<file path="config.mk">
export PLATFORM = asap7
export DESIGN_NAME = apb4_master_bridge_flat
export DESIGN_NICKNAME = d
export VERILOG_FILES = /design/src/rtl/apb4_master_bridge_pkg.sv /design/src/rtl/apb4_master_bridge_if.sv /design/src/rtl/apb4_master_bridge_rsp_mux.sv /design/src/rtl/apb4_master_bridge.sv /design/src/flat_wrapper.sv
export SDC_FILE = /design/constraint.sdc
export NUM_CORES = 1
export LEC_CHECK = 0
export ABC_AREA = 1
export BUFFER_PORTS_ARGS = -buffer_cell BUFx2_ASAP7_75t_R
export CORE_MARGIN = 1.5
export CORE_UTILIZATION = 43
export CORNER = WC
export CTS_CLUSTER_DIAMETER = 40
export DETAILED_ROUTE_END_ITERATION = 10
export PLACE_DENSITY = 0.76
export RECOVER_POWER = 25
export SLEW_MARGIN = 20
export SYNTH_ARGS = -nofsm -noshare
export SYNTH_HDL_FRONTEND = slang
export SYNTH_SLANG_ARGS = --single-unit
</file>
<file path="constraint.sdc">
# times in ps, capacitances in fF
create_clock -name PCLK -period 554 [get_ports PCLK]
set_input_delay 55.4 -clock PCLK [delete_from_list [all_inputs] [get_ports PCLK]]
set_output_delay 55.4 -clock PCLK [all_outputs]
set_load 1 [all_outputs]
</file>
<file path="src/rtl/apb4_master_bridge_pkg.sv">
// Shared types and constants for the APB4 master bridge.
package apb_pkg;

  typedef enum logic [1:0] {
    IDLE   = 2'd0,
    SETUP  = 2'd1,
    ACCESS = 2'd2,
    RESP   = 2'd3
  } apb_state_e;

  // APB4 PPROT bit meanings
  localparam logic [2:0] PROT_PRIV   = 3'b001;
  localparam logic [2:0] PROT_NSEC   = 3'b010;
  localparam logic [2:0] PROT_INSTR  = 3'b100;

  localparam int DEFAULT_ADDR_WIDTH  = 32;
  localparam int DEFAULT_DATA_WIDTH  = 32;
  localparam int DEFAULT_SLV_COUNT   = 4;
  localparam int DEFAULT_DEC_LSB     = 12;
  localparam int DEFAULT_TIMEOUT_CYC = 16;

endpackage

</file>
<file path="src/rtl/apb4_master_bridge_if.sv">
// Command/response stream plus APB4 master bus bundled into one interface.
interface apb4_master_bridge_if
  import apb_pkg::*;
#(
  parameter int ADDR_WIDTH = DEFAULT_ADDR_WIDTH,
  parameter int DATA_WIDTH = DEFAULT_DATA_WIDTH,
  parameter int SLV_COUNT  = DEFAULT_SLV_COUNT
);

  logic                          cmd_valid;
  logic                          cmd_ready;
  logic                          cmd_write;
  logic [ADDR_WIDTH-1:0]         cmd_addr;
  logic [DATA_WIDTH-1:0]         cmd_wdata;
  logic [DATA_WIDTH/8-1:0]       cmd_strb;
  logic [2:0]                    cmd_prot;

  logic                          rsp_valid;
  logic                          rsp_ready;
  logic [DATA_WIDTH-1:0]         rsp_rdata;
  logic                          rsp_err;
  logic                          rsp_timeout;

  logic [ADDR_WIDTH-1:0]         PADDR;
  logic                          PWRITE;
  logic                          PENABLE;
  logic [DATA_WIDTH-1:0]         PWDATA;
  logic [DATA_WIDTH/8-1:0]       PSTRB;
  logic [2:0]                    PPROT;
  logic [SLV_COUNT-1:0]          PSEL;
  logic [SLV_COUNT-1:0]          PREADY;
  logic [SLV_COUNT-1:0]          PSLVERR;
  logic [SLV_COUNT*DATA_WIDTH-1:0] PRDATA;

  // Bridge side
  modport master (
    input  cmd_valid, cmd_write, cmd_addr, cmd_wdata, cmd_strb, cmd_prot, rsp_ready,
    input  PREADY, PSLVERR, PRDATA,
    output cmd_ready, rsp_valid, rsp_rdata, rsp_err, rsp_timeout,
    output PADDR, PWRITE, PENABLE, PWDATA, PSTRB, PPROT, PSEL
  );

  // Host and slave side
  modport slave (
    output cmd_valid, cmd_write, cmd_addr, cmd_wdata, cmd_strb, cmd_prot, rsp_ready,
    output PREADY, PSLVERR, PRDATA,
    input  cmd_ready, rsp_valid, rsp_rdata, rsp_err, rsp_timeout,
    input  PADDR, PWRITE, PENABLE, PWDATA, PSTRB, PPROT, PSEL
  );

endinterface

</file>
<file path="src/rtl/apb4_master_bridge_rsp_mux.sv">
// Selects the addressed slave's PREADY/PSLVERR/PRDATA.
module apb_rsp_mux
  import apb_pkg::*;
#(
  parameter int DATA_WIDTH = DEFAULT_DATA_WIDTH,
  parameter int SLV_COUNT  = DEFAULT_SLV_COUNT,
  parameter int SEL_W      = 2
) (
  input  logic [SEL_W-1:0]                idx_i,
  input  logic [SLV_COUNT-1:0]            pready_i,
  input  logic [SLV_COUNT-1:0]            pslverr_i,
  input  logic [SLV_COUNT*DATA_WIDTH-1:0] prdata_i,
  output logic                            ready_o,
  output logic                            slverr_o,
  output logic [DATA_WIDTH-1:0]           rdata_o
);

  // Pick the lane matching idx; an index with no slave yields all zeros
  always_comb begin
    ready_o  = 1'b0;
    slverr_o = 1'b0;
    rdata_o  = '0;
    for (int i = 0; i < SLV_COUNT; i++) begin
      if (idx_i == SEL_W'(i)) begin
        ready_o  = pready_i[i];
        slverr_o = pslverr_i[i];
        rdata_o  = prdata_i[i*DATA_WIDTH +: DATA_WIDTH];
      end
    end
  end

endmodule

</file>
<file path="src/rtl/apb4_master_bridge.sv">
// APB4 master bridge: one command at a time, address-decoded slave select,
// per-slave response mux and an ACCESS-phase timeout.
module apb4_master_bridge
  import apb_pkg::*;
#(
  parameter int ADDR_WIDTH  = DEFAULT_ADDR_WIDTH,
  parameter int DATA_WIDTH  = DEFAULT_DATA_WIDTH,
  parameter int SLV_COUNT   = DEFAULT_SLV_COUNT,
  parameter int DEC_LSB     = DEFAULT_DEC_LSB,
  parameter int TIMEOUT_CYC = DEFAULT_TIMEOUT_CYC
) (
  input logic                  PCLK,
  input logic                  PRESETn,
  apb4_master_bridge_if.master bus
);

  localparam int SEL_W  = (SLV_COUNT > 1) ? $clog2(SLV_COUNT) : 1;
  localparam int STRB_W = DATA_WIDTH / 8;
  localparam int CNT_W  = (TIMEOUT_CYC > 0) ? $clog2(TIMEOUT_CYC + 1) : 1;
  localparam logic [CNT_W-1:0] TO_LAST = CNT_W'((TIMEOUT_CYC > 0) ? TIMEOUT_CYC - 1 : 0);

  apb_state_e            state_q, state_d;
  logic                  run_q;
  logic [SEL_W-1:0]      idx_q, idx_d;
  logic [ADDR_WIDTH-1:0] addr_q, addr_d;
  logic [DATA_WIDTH-1:0] wdata_q, wdata_d;
  logic [STRB_W-1:0]     strb_q, strb_d;
  logic [2:0]            prot_q, prot_d;
  logic                  write_q, write_d;
  logic [CNT_W-1:0]      cnt_q, cnt_d;
  logic [DATA_WIDTH-1:0] rdata_q, rdata_d;
  logic                  err_q, err_d;
  logic                  tmo_q, tmo_d;

  logic [SEL_W-1:0]      cmd_idx;
  logic                  dec_ok;
  logic                  sel_ready;
  logic                  sel_slverr;
  logic [DATA_WIDTH-1:0] sel_rdata;
  logic [SLV_COUNT-1:0]  psel;

  assign cmd_idx = bus.cmd_addr[DEC_LSB +: SEL_W];
  // Non-power-of-two slave counts leave unused index codes; those are decode errors
  assign dec_ok  = (32'(cmd_idx) < 32'(SLV_COUNT));

  apb_rsp_mux #(
    .DATA_WIDTH (DATA_WIDTH),
    .SLV_COUNT  (SLV_COUNT),
    .SEL_W      (SEL_W)
  ) u_rsp_mux (
    .idx_i     (idx_q),
    .pready_i  (bus.PREADY),
    .pslverr_i (bus.PSLVERR),
    .prdata_i  (bus.PRDATA),
    .ready_o   (sel_ready),
    .slverr_o  (sel_slverr),
    .rdata_o   (sel_rdata)
  );

  // State and datapath registers; reset aborts any transfer without a response
  always_ff @(posedge PCLK or negedge PRESETn) begin
    if (!PRESETn) begin
      state_q <= IDLE;
      run_q   <= 1'b0;
      idx_q   <= '0;
      addr_q  <= '0;
      wdata_q <= '0;
      strb_q  <= '0;
      prot_q  <= '0;
      write_q <= 1'b0;
      cnt_q   <= '0;
      rdata_q <= '0;
      err_q   <= 1'b0;
      tmo_q   <= 1'b0;
    end else begin
      state_q <= state_d;
      run_q   <= 1'b1;
      idx_q   <= idx_d;
      addr_q  <= addr_d;
      wdata_q <= wdata_d;
      strb_q  <= strb_d;
      prot_q  <= prot_d;
      write_q <= write_d;
      cnt_q   <= cnt_d;
      rdata_q <= rdata_d;
      err_q   <= err_d;
      tmo_q   <= tmo_d;
    end
  end

  // Next-state logic for the transfer sequence and response capture
  always_comb begin
    state_d = state_q;
    idx_d   = idx_q;
    addr_d  = addr_q;
    wdata_d = wdata_q;
    strb_d  = strb_q;
    prot_d  = prot_q;
    write_d = write_q;
    cnt_d   = cnt_q;
    rdata_d = rdata_q;
    err_d   = err_q;
    tmo_d   = tmo_q;
    case (state_q)
      IDLE: begin
        if (run_q && bus.cmd_valid) begin
          idx_d   = cmd_idx;
          addr_d  = bus.cmd_addr;
          write_d = bus.cmd_write;
          prot_d  = bus.cmd_prot;
          // Reads never present data or strobes on the bus
          wdata_d = bus.cmd_write ? bus.cmd_wdata : '0;
          strb_d  = bus.cmd_write ? bus.cmd_strb : '0;
          if (dec_ok) begin
            state_d = SETUP;
          end else begin
            state_d = RESP;
            err_d   = 1'b1;
            tmo_d   = 1'b0;
            rdata_d = '0;
          end
        end
      end
      SETUP: begin
        cnt_d   = '0;
        state_d = ACCESS;
      end
      ACCESS: begin
        // A slave completing on the expiry cycle still counts as a completion
        if (sel_ready) begin
          state_d = RESP;
          err_d   = sel_slverr;
          tmo_d   = 1'b0;
          rdata_d = (write_q || sel_slverr) ? '0 : sel_rdata;
        end else if ((TIMEOUT_CYC > 0) && (cnt_q == TO_LAST)) begin
          state_d = RESP;
          err_d   = 1'b1;
          tmo_d   = 1'b1;
          rdata_d = '0;
        end else begin
          cnt_d = cnt_q + 1'b1;
        end
      end
      RESP: begin
        if (bus.rsp_ready) state_d = IDLE;
      end
      default: state_d = IDLE;
    endcase
  end

  // One-hot select, active only while a transfer is on the bus
  always_comb begin
    psel = '0;
    if ((state_q == SETUP) || (state_q == ACCESS)) begin
      for (int i = 0; i < SLV_COUNT; i++) begin
        if (idx_q == SEL_W'(i)) psel[i] = 1'b1;
      end
    end
  end

  assign bus.cmd_ready   = run_q && (state_q == IDLE);
  assign bus.rsp_valid   = (state_q == RESP);
  assign bus.rsp_rdata   = rdata_q;
  assign bus.rsp_err     = err_q;
  assign bus.rsp_timeout = tmo_q;

  assign bus.PSEL    = psel;
  assign bus.PENABLE = (state_q == ACCESS);
  assign bus.PADDR   = addr_q;
  assign bus.PWRITE  = write_q;
  assign bus.PWDATA  = wdata_q;
  assign bus.PSTRB   = strb_q;
  assign bus.PPROT   = prot_q;

endmodule

</file>
<file path="src/flat_wrapper.sv">
// flat-port wrapper written by rule: the top's interface ports become plain ports
module apb4_master_bridge_flat import apb_pkg::*;
#(
  parameter int ADDR_WIDTH  = DEFAULT_ADDR_WIDTH,
  parameter int DATA_WIDTH  = DEFAULT_DATA_WIDTH,
  parameter int SLV_COUNT   = DEFAULT_SLV_COUNT,
  parameter int DEC_LSB     = DEFAULT_DEC_LSB,
  parameter int TIMEOUT_CYC = DEFAULT_TIMEOUT_CYC
)
  (PCLK, PRESETn, bus_cmd_valid, bus_cmd_write, bus_cmd_addr, bus_cmd_wdata, bus_cmd_strb, bus_cmd_prot, bus_rsp_ready, bus_PREADY, bus_PSLVERR, bus_PRDATA, bus_cmd_ready, bus_rsp_valid, bus_rsp_rdata, bus_rsp_err, bus_rsp_timeout, bus_PADDR, bus_PWRITE, bus_PENABLE, bus_PWDATA, bus_PSTRB, bus_PPROT, bus_PSEL);
  apb4_master_bridge_if #(.ADDR_WIDTH(ADDR_WIDTH), .DATA_WIDTH(DATA_WIDTH), .SLV_COUNT(SLV_COUNT)) bus_i ();
  input logic PCLK;
  input logic PRESETn;
  input wire logic [$bits(bus_i.cmd_valid)-1:0] bus_cmd_valid;
  input wire logic [$bits(bus_i.cmd_write)-1:0] bus_cmd_write;
  input wire logic [$bits(bus_i.cmd_addr)-1:0] bus_cmd_addr;
  input wire logic [$bits(bus_i.cmd_wdata)-1:0] bus_cmd_wdata;
  input wire logic [$bits(bus_i.cmd_strb)-1:0] bus_cmd_strb;
  input wire logic [$bits(bus_i.cmd_prot)-1:0] bus_cmd_prot;
  input wire logic [$bits(bus_i.rsp_ready)-1:0] bus_rsp_ready;
  input wire logic [$bits(bus_i.PREADY)-1:0] bus_PREADY;
  input wire logic [$bits(bus_i.PSLVERR)-1:0] bus_PSLVERR;
  input wire logic [$bits(bus_i.PRDATA)-1:0] bus_PRDATA;
  output wire logic [$bits(bus_i.cmd_ready)-1:0] bus_cmd_ready;
  output wire logic [$bits(bus_i.rsp_valid)-1:0] bus_rsp_valid;
  output wire logic [$bits(bus_i.rsp_rdata)-1:0] bus_rsp_rdata;
  output wire logic [$bits(bus_i.rsp_err)-1:0] bus_rsp_err;
  output wire logic [$bits(bus_i.rsp_timeout)-1:0] bus_rsp_timeout;
  output wire logic [$bits(bus_i.PADDR)-1:0] bus_PADDR;
  output wire logic [$bits(bus_i.PWRITE)-1:0] bus_PWRITE;
  output wire logic [$bits(bus_i.PENABLE)-1:0] bus_PENABLE;
  output wire logic [$bits(bus_i.PWDATA)-1:0] bus_PWDATA;
  output wire logic [$bits(bus_i.PSTRB)-1:0] bus_PSTRB;
  output wire logic [$bits(bus_i.PPROT)-1:0] bus_PPROT;
  output wire logic [$bits(bus_i.PSEL)-1:0] bus_PSEL;
  assign bus_i.cmd_valid = bus_cmd_valid;
  assign bus_i.cmd_write = bus_cmd_write;
  assign bus_i.cmd_addr = bus_cmd_addr;
  assign bus_i.cmd_wdata = bus_cmd_wdata;
  assign bus_i.cmd_strb = bus_cmd_strb;
  assign bus_i.cmd_prot = bus_cmd_prot;
  assign bus_i.rsp_ready = bus_rsp_ready;
  assign bus_i.PREADY = bus_PREADY;
  assign bus_i.PSLVERR = bus_PSLVERR;
  assign bus_i.PRDATA = bus_PRDATA;
  assign bus_cmd_ready = bus_i.cmd_ready;
  assign bus_rsp_valid = bus_i.rsp_valid;
  assign bus_rsp_rdata = bus_i.rsp_rdata;
  assign bus_rsp_err = bus_i.rsp_err;
  assign bus_rsp_timeout = bus_i.rsp_timeout;
  assign bus_PADDR = bus_i.PADDR;
  assign bus_PWRITE = bus_i.PWRITE;
  assign bus_PENABLE = bus_i.PENABLE;
  assign bus_PWDATA = bus_i.PWDATA;
  assign bus_PSTRB = bus_i.PSTRB;
  assign bus_PPROT = bus_i.PPROT;
  assign bus_PSEL = bus_i.PSEL;
  apb4_master_bridge #(.ADDR_WIDTH(ADDR_WIDTH), .DATA_WIDTH(DATA_WIDTH), .SLV_COUNT(SLV_COUNT), .DEC_LSB(DEC_LSB), .TIMEOUT_CYC(TIMEOUT_CYC)) u_core (.PCLK(PCLK), .PRESETn(PRESETn), .bus(bus_i));
endmodule
</file>
======== After elaboration in Yosys (flattened, before gate mapping) ========
Cells that the tools add are included.
W data, S select, Z words.
operators by class
  eq/ne operators ......................... 12
  reduce and logical (&&, ||, !) cells .... 12
  muxes and demuxes ....................... 33
  add/subtract/negate cells ............... 1
operators with widths
  kind                   number
  $mux W32               8
  $mux W1                15
  $mux W5                2
  $pmux W5 S2            1
  $eq A2 B2 Y1 const B   4
  $mux W2                4
  $mux W4                2
  $pmux W2 S4            1
  $ne A2 B2 Y1 const B   3
  $reduce_and A3 Y1      2
  $add A5 B1 Y5 const B  1
  $eq A5 B4 Y1 const B   1
  $eq A2 B1 Y1 const B   2
  $logic_not A2 Y1       2
  $reduce_and A2 Y1      2
  $reduce_bool A2 Y1     2
  $ne A3 B1 Y1 const B   1
  $logic_and A1 B1 Y1    2
  $logic_or A1 B1 Y1     2
  $ne A2 B1 Y1 const B   1
word-level totals
  bits in registers ....................... 116
  word-level logic and storage cells ...... 70
  input bits .............................. 212
  output and inout bits ................... 113

======== Depth between registers and ports, before layout ========
Gate-level depths: netlist (run 1).
  word-level depth ........................ 8
  depth in mapped cells ................... 10
  gate-level depth less buffers ........... 7

======== Modules after synthesis ========
Synthesis (run 1) repeated with hierarchy kept, for this count alone.
second synthesis, totals
  cells, all modules ...................... 986
  area total of the unflattened synthesis .. 127.167 µm²
by module, submodules not included
  module              area an instance (µm²)  cells each  seq. area each (µm²)  times used
  apb4_master_bridge  87.174                  614         43.215                1
  apb_rsp_mux         39.993                  372         0.000                 1

======== Worst setup path after synthesis (run 1) ========
No wires, ideal clock.
  path type ............................... flip-flop to flip-flop
  from .................................... register u_core.cnt_q[0]
  to ...................................... register u_core.rdata_q[9], in the netlist u_core.bus.rsp_rdata[9]
  arrival ................................. 378.8 ps
  library setup time ...................... 36.5 ps
  period minus slack after synthesis ...... 415.3 ps
  data required time ...................... 517.5 ps
  cell stages (with the launch flop) ...... 8
  setup slack ............................. 138.7 ps
  path buffers ............................ 1
  cells stage by stage .................... DFFASRHQNx1 -> NOR2x2 -> NAND2x2 -> NOR2x1 -> NAND3x1 -> BUFx2 -> NAND3x1 -> OAI21x1
on the way
  word-level cells in the longest chain between the ends .. 3
RTL lines
  item                          line                       text
  from (decl)                   apb4_master_bridge.sv:30   logic [CNT_W-1:0] cnt_q, cnt_d;
  from (signal assigned)        apb4_master_bridge.sv:84   cnt_q <= cnt_d;
  $eq A5 B4 Y1                  apb4_master_bridge.sv:135  end else if ((TIMEOUT_CYC > 0) && (cnt_q == TO_LAST)) begin
  $reduce_bool A2 Y1 (no line)  --
  $reduce_and A2 Y1 (no line)   --
  to (signal assigned)          apb4_master_bridge.sv:85   rdata_q <= rdata_d;
  to (decl)                     apb4_master_bridge.sv:31   logic [DATA_WIDTH-1:0] rdata_q, rdata_d;
No other way between the ends.
A chain may end at the register's enable or synchronous reset.

==> metrics list, run 1 <==
- Instance area after placement: about 120 um^2
- DR iter-0 viols: around 170
* Final count of pins violating max slew: 54
- Req. time, crit path: ~500 ps
* Top layer reached by signal wires: M5
- Critical path buffers and inverters: 2
- The run finished, with violations left.
- Number of detailed-routing iterations run before antenna repair: 4
* Routed Wire Length: 3.05 mm
- Leaving out fill and tap cells, the most frequent cell in the layout is BUFx2.
* Cell at the root of the clock tree: BUFx4
- In this run, synthesis produced a sequential element count of 114.
- Remaining antenna violation count: 0
- After routing the design area is roughly 150 um^2.
- Clock Path Buffers: 2
* Placement Rows: 54
- Routed M3 length: roughly 1.4 mm
- Via total after detailed routing: 8980
- Setup repair after global routing left no endpoint under its margin.
* GRT Resource Usage Total: 11.6%
* Routability congestion estimate from global placement: approximately 0.57
* Clock Latency Late Sink: 124 ps
* Average instance area after synthesis: between 0.1 and 0.15 um^2
- After technology mapping, the gate count stands at between 600 and 700.
- The H-tree generated during clock tree synthesis spans 4 levels.
- In the final layout, the multi-input gates occupy between 40 and 50 um^2.
* Post-detailed-route DRC marker count: 0
* Initial standard-cell utilization of the core: around 44%
- Final setup vio count: 0
- Power spread over the standard cell area amounts to 8570 mW/mm^2.
- Routed length on M2: between 1 and 1.5 mm
- The most used flip-flop cell after synthesis is DFFASRHQNx1.
- Width of the die: approximately 18 um
- VDD sags by at most 0.00275 V.
* Number of port buffers: around 320
- The largest individual stage delay along the critical path comes from the cell DFFASRHQNx1.
- In this run the worst path has a maximum fanout of 33.
- Layout filler cell count: between 1k and 1.5k
- Critical path cell sequence: BUFx3, AND2x4, OA21x2, BUFx2
- The region available for standard cell placement spans roughly 210 um^2.
* Highest-count cells in the layout ignoring fill and taps: 563 x BUFx2, 117 x INVx1, 115 x TIEHIx1, 114 x DFFASRHQNx1, 73 x AO22x1
- Number of buffers inserted during clock tree synthesis: 17
* Number of maximum-capacitance violations: 0
* Min Tclk post-route: roughly 530 ps
- Dividing the final minimum period by the clock period gives a little over nine tenths.
- For this run, the top clock speed supported by timing is 1.89 GHz.
* Wirelength per Cell: ~2.1 um
- Final Instance Count excl. Fillers: about 1.4k
- Using the TritonRoute via totals, the vias-per-cell ratio works out to 6.29.
* Sum of negative setup slack: 0 ps
* Floorplan die area: about 310 um^2
* Share of cells above drive strength 1: a little under half
* Wire length of the first global-routing pass: roughly 4.7 mm
- Antenna diode count: 0
- In this design, the largest share of critical-path delay is due to flip-flops.
* Arrival time reported for the critical path endpoint: 473 ps
- Register cell area after layout: between 40 and 50 um^2
- Tightest slew margin relative to the limit: -16.5%
* CTS tree: built
- Mapped Area: between 90 and 100 um^2
- Max stage delay on crit path: around 120 ps
* Critical Path Source Type: register
- After detailed routing, the M4 layer carries slightly below 500 um of wire.
- At the end of the flow, the number of nets in the layout was approximately 1.5k.
* Clock-pin transition on the worst setup and hold timing paths: about 23 ps
- After synthesis, the netlist uses 24 different library cells.
- Share of flip-flops with an asynchronous set or reset: between 90% and 100%
- For this run, the register share of the synthesized area comes to between 40% and 50%.
- Clk sink count: 114
- Sort of element at the end of the critical path: output port
* Hold crit path type: input pin to register
- Transition time at the pin with the least slew margin: around 370 ps
* Fin Clk Skew: approximately 8 ps
- The final hold violation count was 0.
- Pin count of the biggest net entering global routing: just over 70
- Vias in the first global route: roughly 8.7k
- Compared with the post-synthesis result, the final layout area differs by 56.0%.
- The final reports fail on max-slew violations.
* Dpl hpwl: approximately 2.2 mm
- Die H: around 18 um
- For this run, the number of Yosys warnings is 1.
- The total overflow left after global routing is 0.
- Placed Cells: 1164
* LEAKAGE: 1450 nW
- Crit path kind: register to output port
* Worst Hold Margin: around 4.4 ps
- I/O Pins: 325
[power by group]
| group | leakage (nW) | internal, mW | switching, mW |
|---|---|---|---|
| Clock | 98.7 | 0.120 | 0.0966 |
| Sequential | 245 | 0.301 | 0.0465 |
| Combinational | 1110 | 0.333 | 0.354 |
| Total | 1450 | 0.753 | 0.497 |
[per-layer routing]
layer / vias to the layer above / global-route usage, %
M7: - / 0
M3: 762 / 22.1
M5: 0 / 3.38
M4: 151 / 7.27
M1: 3349 / -
M6: 0 / 0
M2: 4718 / 24.5
[tightest hold or removal path, cell delays in order]
cell and delay (ps):
BUFx2 25, NAND2x1 18, OAI21x1 16, AOI21x1 18
NOR2x1 17
[logic make-up (layout without fill, tap and decap cells)]
family / count (synthesis) / count (layout) / share of synthesized area [%]
buffers and inverters: 165 / 725 / 10.4
AO/OA/AOI/OAI: 214 / 214 / 25.8
other: 1 / 115 / 0.0468
AND/OR/NAND/NOR: 152 / 152 / 17.6
flip-flops: 114 / 114 / 46.2
[final timing paths]
| kind | start | to | slack [ps] | cells past startpoint |
|---|---|---|---|---|
| worst max-delay path | u_core.bus.PADDR[13]$_DFFE_PN0P_ | bus_PSEL[0] | 26 | 4 |
| worst min-delay path | bus_PSLVERR[1] | u_core.bus.rsp_err$_DFFE_PN0P_ | 4 | 5 |
| worst max register to register | u_core.bus.PADDR[13]$_DFFE_PN0P_ | u_core.bus.rsp_err$_DFFE_PN0P_ | 28 | 7 |
| worst min register to register | u_core.bus.rsp_timeout$_DFFE_PN0P_ | u_core.bus.rsp_timeout$_DFFE_PN0P_ | 89 | 1 |
| max in group asynchronous | PRESETn | u_core.state_q[1]$_DFFE_PN0P_ | 252 | 4 |
| min in group asynchronous | PRESETn | u_core.bus.PWDATA[21]$_DFFE_PN0P_ | 65 | 3 |
[layout make-up]
cell class | count | share of cell area (%)
well taps | 108 | 2.16
repair buffers | 572 | 28.9
flip-flops and latches | 114 | 29.6
multi-input cells | 366 | 27.9
tie cells | 115 | 3.45
inverters | 121 | 3.74
clock buffers | 19 | 2.50
clock inverters | 13 | 1.83
[cell usage after synthesis (5+ instances only)]
library cell / n / area [um^2]
NAND3x1: 37 / 5.93
BUFx12f: 5 / 1.31
NOR2x1: 52 / 4.55
NAND2x1: 20 / 1.75
AOI21x1: 9 / 1.05
BUFx2: 34 / 2.48
AO21x1: 65 / 5.69
INVx1: 118 / 5.16
AO22x1: 73 / 9.58
DFFASRHQNx1: 114 / 43.2
OAI21x1: 63 / 7.35
OR3x1: 28 / 2.45
[metrics by stage]
stage	total power [mW]	setup WS [ps]	util [%]
finish	1.25	26.1	68.2
global route	1.30	0.794	68.2
CTS	1.24	2.64	68.0
detailed placement	0.955	25.6	57.3
global placement	0.950	28.9	57.3
floorplan	0.790	139	-
[flip-flops by register name, summed over array words and instances (netlist names), 2 cells and up]
signal	flops
u_core.bus.PADDR	32
u_core.state_q	2
u_core.bus.PSTRB	4
u_core.cnt_q	5
u_core.bus.PWDATA	32
u_core.bus.PPROT	3
u_core.bus.rsp_rdata	32
[timing repair]
action,in CTS,in global routing
hold buffers,227,3
setup endpoints to repair,3,22
resized for setup,3,5
cloned,0,0
hold endpoints to repair,174,2
setup buffers,0,2
Note: power is estimated with default switching activity, not from simulation.
==> run 2, diff against run 1 <==
--- a/config.mk
+++ b/config.mk
@@ -10,6 +10,7 @@
 export CORE_MARGIN = 1.5
 export CORE_UTILIZATION = 43
 export CORNER = WC
+export CTS_BUF_LIST = BUFx2_ASAP7_75t_R
 export CTS_CLUSTER_DIAMETER = 40
 export DETAILED_ROUTE_END_ITERATION = 10
 export PLACE_DENSITY = 0.76
==> metrics list, run 2 (synthesis results as in run 1) <==
- The die outline width is 17.7 um (unchanged).
- Clock Path Buffers: 2 (unchanged)
- Final Instance Count excl. Fillers: 1587 (was 1428)
- Highest-count cells in the layout ignoring fill and taps: 736 x BUFx2, 117 x INVx1, 115 x TIEHIx1, 114 x DFFASRHQNx1, 73 x AO22x1 (was 563 x BUFx2, 117 x INVx1, 115 x TIEHIx1, 114 x DFFASRHQNx1, 73 x AO22x1)
- The global placement routability congestion was 0.569 (unchanged).
- Pin count of the biggest net entering global routing: 71 (unchanged)
* Sort of element at the end of the critical path: register (was output port)
* Clock Latency Late Sink: 129 ps (was 124 ps)
* Final count of pins violating max slew: 70 (was 54)
* Number of maximum-capacitance violations: 0 (unchanged)
* Most used cell, CP: OAI21x1
- The number of vias per cell after detailed routing was 6.29 (about the same).
- The number of global-route vias before repair is 8869 (was 8704).
- Via total after detailed routing: 9976 (was 8980)
* Clock-pin transition on the worst setup and hold timing paths: 60 ps (was 23 ps)
- The mean routed wirelength per cell is 2.15 um (was 2.14 um).
- The worst hold slack is 13.7 ps (was 4.41 ps).
* Arrival time reported for the critical path endpoint: 634 ps (was 473 ps)
- Crit path kind: register to register (was register to output port)
* Share of cells above drive strength 1: 52.7% (was 47.0%)
- Placement Rows: 54 (unchanged)
* Antenna diode count: 0 (unchanged)
- Transition time at the pin with the least slew margin: 520 ps (was 373 ps)
- Cell at the root of the clock tree: BUFx2 (was BUFx4)
- The worst supply voltage drop on vdd was 0.00262 V (was 0.00275 V).
- CTS tree: built (unchanged)
* GRT Resource Usage Total: 12.3% (was 11.6%)
- P&R area growth vs syn: 66.3% (was 56.0%)
- The power per unit of standard cell area came to 8320 mW/mm^2 (was 8570 mW/mm^2).
- The count of input and output buffers was 324 (unchanged).
* Number of detailed-routing iterations run before antenna repair: 4 (unchanged)
- The M4 layer wire length in the routed design is 572 um (was 494 um).
- The highest fanout seen on the critical path came to 34 (was 33).
- The I/O pin count is 325 (unchanged).
- Wire length of the first global-routing pass: 4.95 mm (was 4.70 mm)
- Post-layout net count: 1678 (was 1519)
- Result of the run: complete, but fails checks (unchanged).
* Area of the placeable core: 214 um^2 (unchanged)
- Clk sink count: 114 (unchanged)
* Placed Cells: 1164 (unchanged)
- Initial standard-cell utilization of the core: 43.7% (unchanged)
- The first-iteration detailed-routing DRC count was 237 (was 171).
- Dpl hpwl: 2.16 mm (unchanged)
- Routed Wire Length: 3.42 mm (was 3.05 mm)
- Failing checks: max-slew violations (unchanged)
* Routed length on M2: 1.06 mm (was 1.03 mm)
- Hold crit path type: input pin to register (unchanged)
* Routed M3 length: 1.62 mm (was 1.39 mm)
- Critical path buffers and inverters: 4 (was 2)
- The depth of the CTS H-tree was 4 (unchanged).
- The standard cell with the maximum stage delay on the critical path was DFFASRHQNx1 (unchanged).
- The most common cell after layout, fill and taps aside is BUFx2 (unchanged).
* Critical path cell sequence: BUFx6f, BUFx3, NAND3x1, OAI21x1, OAI21x1, BUFx10, AOI21x1, BUFx2, NOR2x1 (was BUFx3, AND2x4, OA21x2, BUFx2)
- Setup repair after global routing missed its margin: true (was false)
* LEAKAGE: 1600 nW (was 1450 nW)
- The final period utilization is 96.0% (was 95.3%).
* Count of final hold-check violations: 0 (unchanged)
- Maximum clock frequency: 1.88 GHz (was 1.89 GHz)
- Remaining antenna violation count: 0 (unchanged)
* Final setup vio count: 0 (unchanged)
* Min Tclk post-route: 532 ps (was 528 ps)
- Die H: 17.7 um (unchanged)
* Number of buffers inserted during clock tree synthesis: 17 (unchanged)
* Req. time, crit path: 656 ps (was 499 ps)
- The kind of start point of the critical path was a register (unchanged).
- Max stage delay on crit path: 129 ps (was 123 ps)
- Dominant delay contributor by cell family on the critical path: buffers and inverters (was flip-flops)
- The overflow left after global routing is 0 (unchanged).
- The overall die area is 315 um^2 (unchanged).
- Tightest slew margin relative to the limit: -62.5% (was -16.5%)
- The highest metal layer with signal wires is M5 (unchanged).
- Post-detailed-route DRC marker count: 0 (unchanged)
- Fin Clk Skew: 10.8 ps (was 8.08 ps)
[run 2: cell types whose count changed in the layout (fill, tap and decap cells not counted)]
cell | previous run | this run
BUFx5 | 3 | 2
INVx2 | 1 | 2
BUFx2 | 563 | 736
BUFx10 | 17 | 1
BUFx3 | 3 | 4
BUFx12f | 0 | 1
[run 2: timing repair]
action                                  in CTS  in global routing
hold buffers                               242                142
pin swaps                                    0                  1
endpoints found under the setup margin       4                  9
setup buffers                                2                  5
endpoints found under the hold margin      176                 30
[run 2: per-stage QoR]
step / power (mW) / instance area (um^2) / utilization (%) / worst slack, ps / TNS (ps)
2_1_floorplan: 0.790 / 98.5 / - / 139 / 0
4_1_cts: 1.18 / 145 / 67.6 / 1.50 / 0
5_1_grt: 1.34 / 156 / 72.7 / -4.17 / -7.91
3_3_place_gp: 0.950 / 123 / 57.3 / 28.9 / 0
6_report: 1.29 / 156 / 72.7 / 22.0 / 0
3_5_place_dp: 0.955 / 123 / 57.3 / 25.6 / 0
[run 2: worst paths after layout]
check	from	to	slack [ps]	cells after the start
worst max-delay path	u_core.bus.PADDR[13]$_DFFE_PN0P_	u_core.bus.rsp_err$_DFFE_PN0P_	22	9
worst min-delay path	bus_PRDATA[100]	u_core.bus.rsp_rdata[4]$_DFFE_PN0P_	14	5
worst max register to register	u_core.bus.PADDR[13]$_DFFE_PN0P_	u_core.bus.rsp_err$_DFFE_PN0P_	22	9
worst min register to register	u_core.bus.rsp_timeout$_DFFE_PN0P_	u_core.bus.rsp_timeout$_DFFE_PN0P_	88	1
max in group asynchronous	PRESETn	u_core.bus.PADDR[9]$_DFFE_PN0P_	293	5
min in group asynchronous	PRESETn	u_core.bus.rsp_rdata[26]$_DFFE_PN0P_	24	5
[run 2: where the power goes]
part,total (mW),leakage (nW),switching (mW),internal (mW)
Clock,0.130,41.6,0.0903,0.0400
Sequential,0.345,245,0.0458,0.299
Combinational,0.819,1310,0.395,0.424
[run 2: worst reg2reg max path, delay by kind of cell, from the launching register on]
kind	cells	stage delay, ps
AOI/OAI and AO/OA	3	110
and+or+nand+nor	2	64
buffers and inverters	4	202
DFF	1	129
[run 2: layer usage]
| layer | track usage [%] | up-vias |
|---|---|---|
| M1 | - | 3667 |
| M3 | 23.6 | 948 |
| M5 | 4.13 | 0 |
| M2 | 25.4 | 5190 |
| M7 | 0 | - |
| M4 | 7.58 | 171 |
| M6 | 0 | 0 |
[run 2: final cells by class]
| type | instances | area [um^2] |
|---|---|---|
| fillers | 948 | 58.6 |
| repair buffers | 731 | 54.0 |
| flip-flops and latches | 114 | 43.2 |
| multi-input cells | 366 | 40.7 |
| inverters | 121 | 5.45 |
| tie cells | 115 | 5.03 |
| well taps | 108 | 3.15 |
| clock inverters | 14 | 2.73 |
| clock buffers | 18 | 1.31 |
==> run 3, diff against run 2 <==
--- a/config.mk
+++ b/config.mk
@@ -7,6 +7,7 @@
 export LEC_CHECK = 0
 export ABC_AREA = 1
 export BUFFER_PORTS_ARGS = -buffer_cell BUFx2_ASAP7_75t_R
+export CORE_ASPECT_RATIO = 0.6
 export CORE_MARGIN = 1.5
 export CORE_UTILIZATION = 43
 export CORNER = WC
@@ -15,7 +16,6 @@
 export DETAILED_ROUTE_END_ITERATION = 10
 export PLACE_DENSITY = 0.76
 export RECOVER_POWER = 25
-export SLEW_MARGIN = 20
 export SYNTH_ARGS = -nofsm -noshare
 export SYNTH_HDL_FRONTEND = slang
 export SYNTH_SLANG_ARGS = --single-unit
==> metrics list, run 3 (synthesis results as in run 1) <==
* Result of the run: complete, but fails checks (unchanged)
- Failing checks: max-slew violations (unchanged).
* Count of final hold-check violations: 0 (unchanged)
- The arrival time of the worst setup path was 475 ps (was 634 ps).
- GRT Resource Usage Total: 11.6% (was 12.3%)
- Layout filler cell count: 961 (was 948)
- Dpl hpwl: 2.19 mm (was 2.16 mm)
- Total overflow reported by the global router: 0 (unchanged)
- The number of buffers created by CTS was 17 (unchanged).
* I/O Pins: 325 (unchanged)
- Final count of pins violating max slew: 71 (was 70)
* Critical Path Source Type: register (unchanged)
* Remaining antenna violation count: 0 (unchanged)
* Final setup vio count: 0 (unchanged)
- Worst vdd ir: 0.00316 V (was 0.00262 V)
* Antenna diode count: 0 (unchanged)
- The total of max-cap violations came to 0 (unchanged).
- Cell Pwr Density: 8160 mW/mm^2 (was 8320 mW/mm^2)
- The clock tree from TritonCTS is built (unchanged).
- Detailed-route vias per instance: 6.54 (was 6.29)
- Die H: 14.4 um (was 17.7 um)
* Area of the placeable core: 210 um^2 (was 214 um^2)
- Clock-pin transition on the worst setup and hold timing paths: 58 ps (was 60 ps)
* Sum of negative setup slack: 0 ps (unchanged)
* DR iter-0 viols: 288 (was 237)
- The utilization after layout was 70.2% (was 72.7%).
- Number of detailed-routing iterations run before antenna repair: 5 (was 4)
- The depth of the CTS H-tree came to 4 (unchanged).
- The data required time at the worst endpoint was 499 ps (was 656 ps).
- The detailed-route wire length was 3.20 mm (was 3.42 mm).
- The mean routed wirelength per cell came to 2.16 um (was 2.15 um).
- Share of cells above drive strength 1: 50.0% (was 52.7%)
- The buffer cell driving the clock tree root is BUFx2 (unchanged).
- The worst relative slew slack was -50.2% (was -62.5%).
- Sort of element at the end of the critical path: output port (was register)
- The count of input and output buffers was 324 (unchanged).
- The global-route wire length before repair is 4.72 mm (was 4.95 mm).
* Crit path kind: register to output port (was register to register)
- The global placement routability congestion is 0.572 (was 0.569).
- Min Tclk post-route: 530 ps (was 532 ps)
- The final period utilization came to 95.7% (was 96.0%).
- The buffer levels on the longest clock path came to 2 (unchanged).
- Worst Hold Margin: 7.52 ps (was 13.7 ps)
- The slew at the pin closest to its max-slew limit is 481 ps (was 520 ps).
- The overall die area was 318 um^2 (was 315 um^2).
* Via total after detailed routing: 9686 (was 9976)
- Highest-count cells in the layout ignoring fill and taps: 661 x BUFx2, 118 x INVx1, 115 x TIEHIx1, 114 x DFFASRHQNx1, 73 x AO22x1 (was 736 x BUFx2, 117 x INVx1, 115 x TIEHIx1, 114 x DFFASRHQNx1, 73 x AO22x1).
- The maximum number of pins on one net before global-route repair was 71 (unchanged).
- Most common cell after layout, fill and taps aside: BUFx2 (unchanged)
- The number of nets at the end of the flow is 1599 (was 1678).
- P&R area growth vs syn: 57.9% (was 66.3%)
- Width of the die: 22.0 um (was 17.7 um)
- The highest fanout seen on the critical path came to 32 (was 34).
* Hold crit path type: input pin to register (unchanged)
- Placement Rows: 41 (was 54)
- The effective utilization at floorplan is 44.4% (was 43.7%).
* Maximum clock frequency: 1.89 GHz (was 1.88 GHz)
- The worst-skew pair later-pin latency came to 125 ps (was 129 ps).
- The leakage dissipation came to 1480 nW (was 1600 nW).
* Post-detailed-route DRC marker count: 0 (unchanged)
- Clk sink count: 114 (unchanged)
* Vias in the first global route: 8613 (was 8869)
- Fin Clk Skew: 14.9 ps (was 10.8 ps)
## run 3: changes by cell type in the layout (fill, tap and decap cells not counted), sizes merged
| cell | before | now |
|---|---|---|
| BUF | 749 | 670 |
| CKINVDC | 6 | 2 |
| INV | 129 | 133 |
## run 3: routing by layer
layer	global-route usage, %	vias up	part of all wire, %	wire length [um]
M7	0	-	0	0
M6	0	0	0	0
M5	4.87	0	7.0	223
M4	4.73	219	15	475
M3	21.4	974	45	1450
M2	26.3	4984	33	1050
M1	-	3509	-	-
## run 3: worst paths after layout
kind                                                     from                                   end  slack [ps]  cells after the start
min reg2reg                u_core.bus.rsp_timeout$_DFFE_PN0P_    u_core.bus.rsp_timeout$_DFFE_PN0P_          83                      1
max                          u_core.bus.PADDR[13]$_DFFE_PN0P_                           bus_PSEL[3]          24                      6
min                                             bus_PREADY[0]    u_core.bus.rsp_timeout$_DFFE_PN0P_           8                      6
min in group asynchronous                             PRESETn         u_core.bus.PWRITE$_DFFE_PN0P_          44                      5
max in group asynchronous                             PRESETn      u_core.bus.PWDATA[3]$_DFFE_PN0P_         288                      5
max reg2reg                  u_core.bus.PADDR[13]$_DFFE_PN0P_  u_core.bus.rsp_rdata[12]$_DFFE_PN0P_          28                      9
## run 3: timing repair
action,4_1_cts,5_1_grt
endpoints found under the setup margin,11,4
hold endpoints to repair,177,42
pin swaps,0,1
hold buffers,237,61
setup buffers,6,6
## run 3: final cells by class
class / instances / area (um^2) / share of cell area, %
repair buffers: 652 / 47.9 / 32.5
well taps: 82 / 2.39 / 1.62
inverters: 121 / 5.44 / 3.68
tie cells: 115 / 5.03 / 3.41
clock inverters: 14 / 1.71 / 1.15
multi-input cells: 366 / 40.7 / 27.5
clock buffers: 18 / 1.31 / 0.888
flip-flops and latches: 114 / 43.2 / 29.3
## run 3: per-stage QoR
stage | instances | setup WS (ps) | total power [mW] | cell area [um^2]
2_1_floorplan | 760 | 139 | 0.790 | 98.5
3_3_place_gp | 1140 | 31.3 | 0.951 | 122
3_5_place_dp | 1140 | 13.8 | 0.957 | 122
4_1_cts | 1415 | 4.49 | 1.17 | 143
5_1_grt | 1482 | -1.68 | 1.25 | 148
6_report | 1482 | 24.1 | 1.21 | 148
## run 3: power breakdown
group | switching [mW] | internal, mW
clock | 0.0844 | 0.0376
combinational | 0.375 | 0.366
sequential | 0.0419 | 0.299
## run 3: critical path, stage by stage (launching register included)
cell and delay, ps:
DFFASRHQNx1 113, BUFx3 41, NOR2x2 16, BUFx4 73
INVx1 42, NOR2x1 27, BUFx2 35
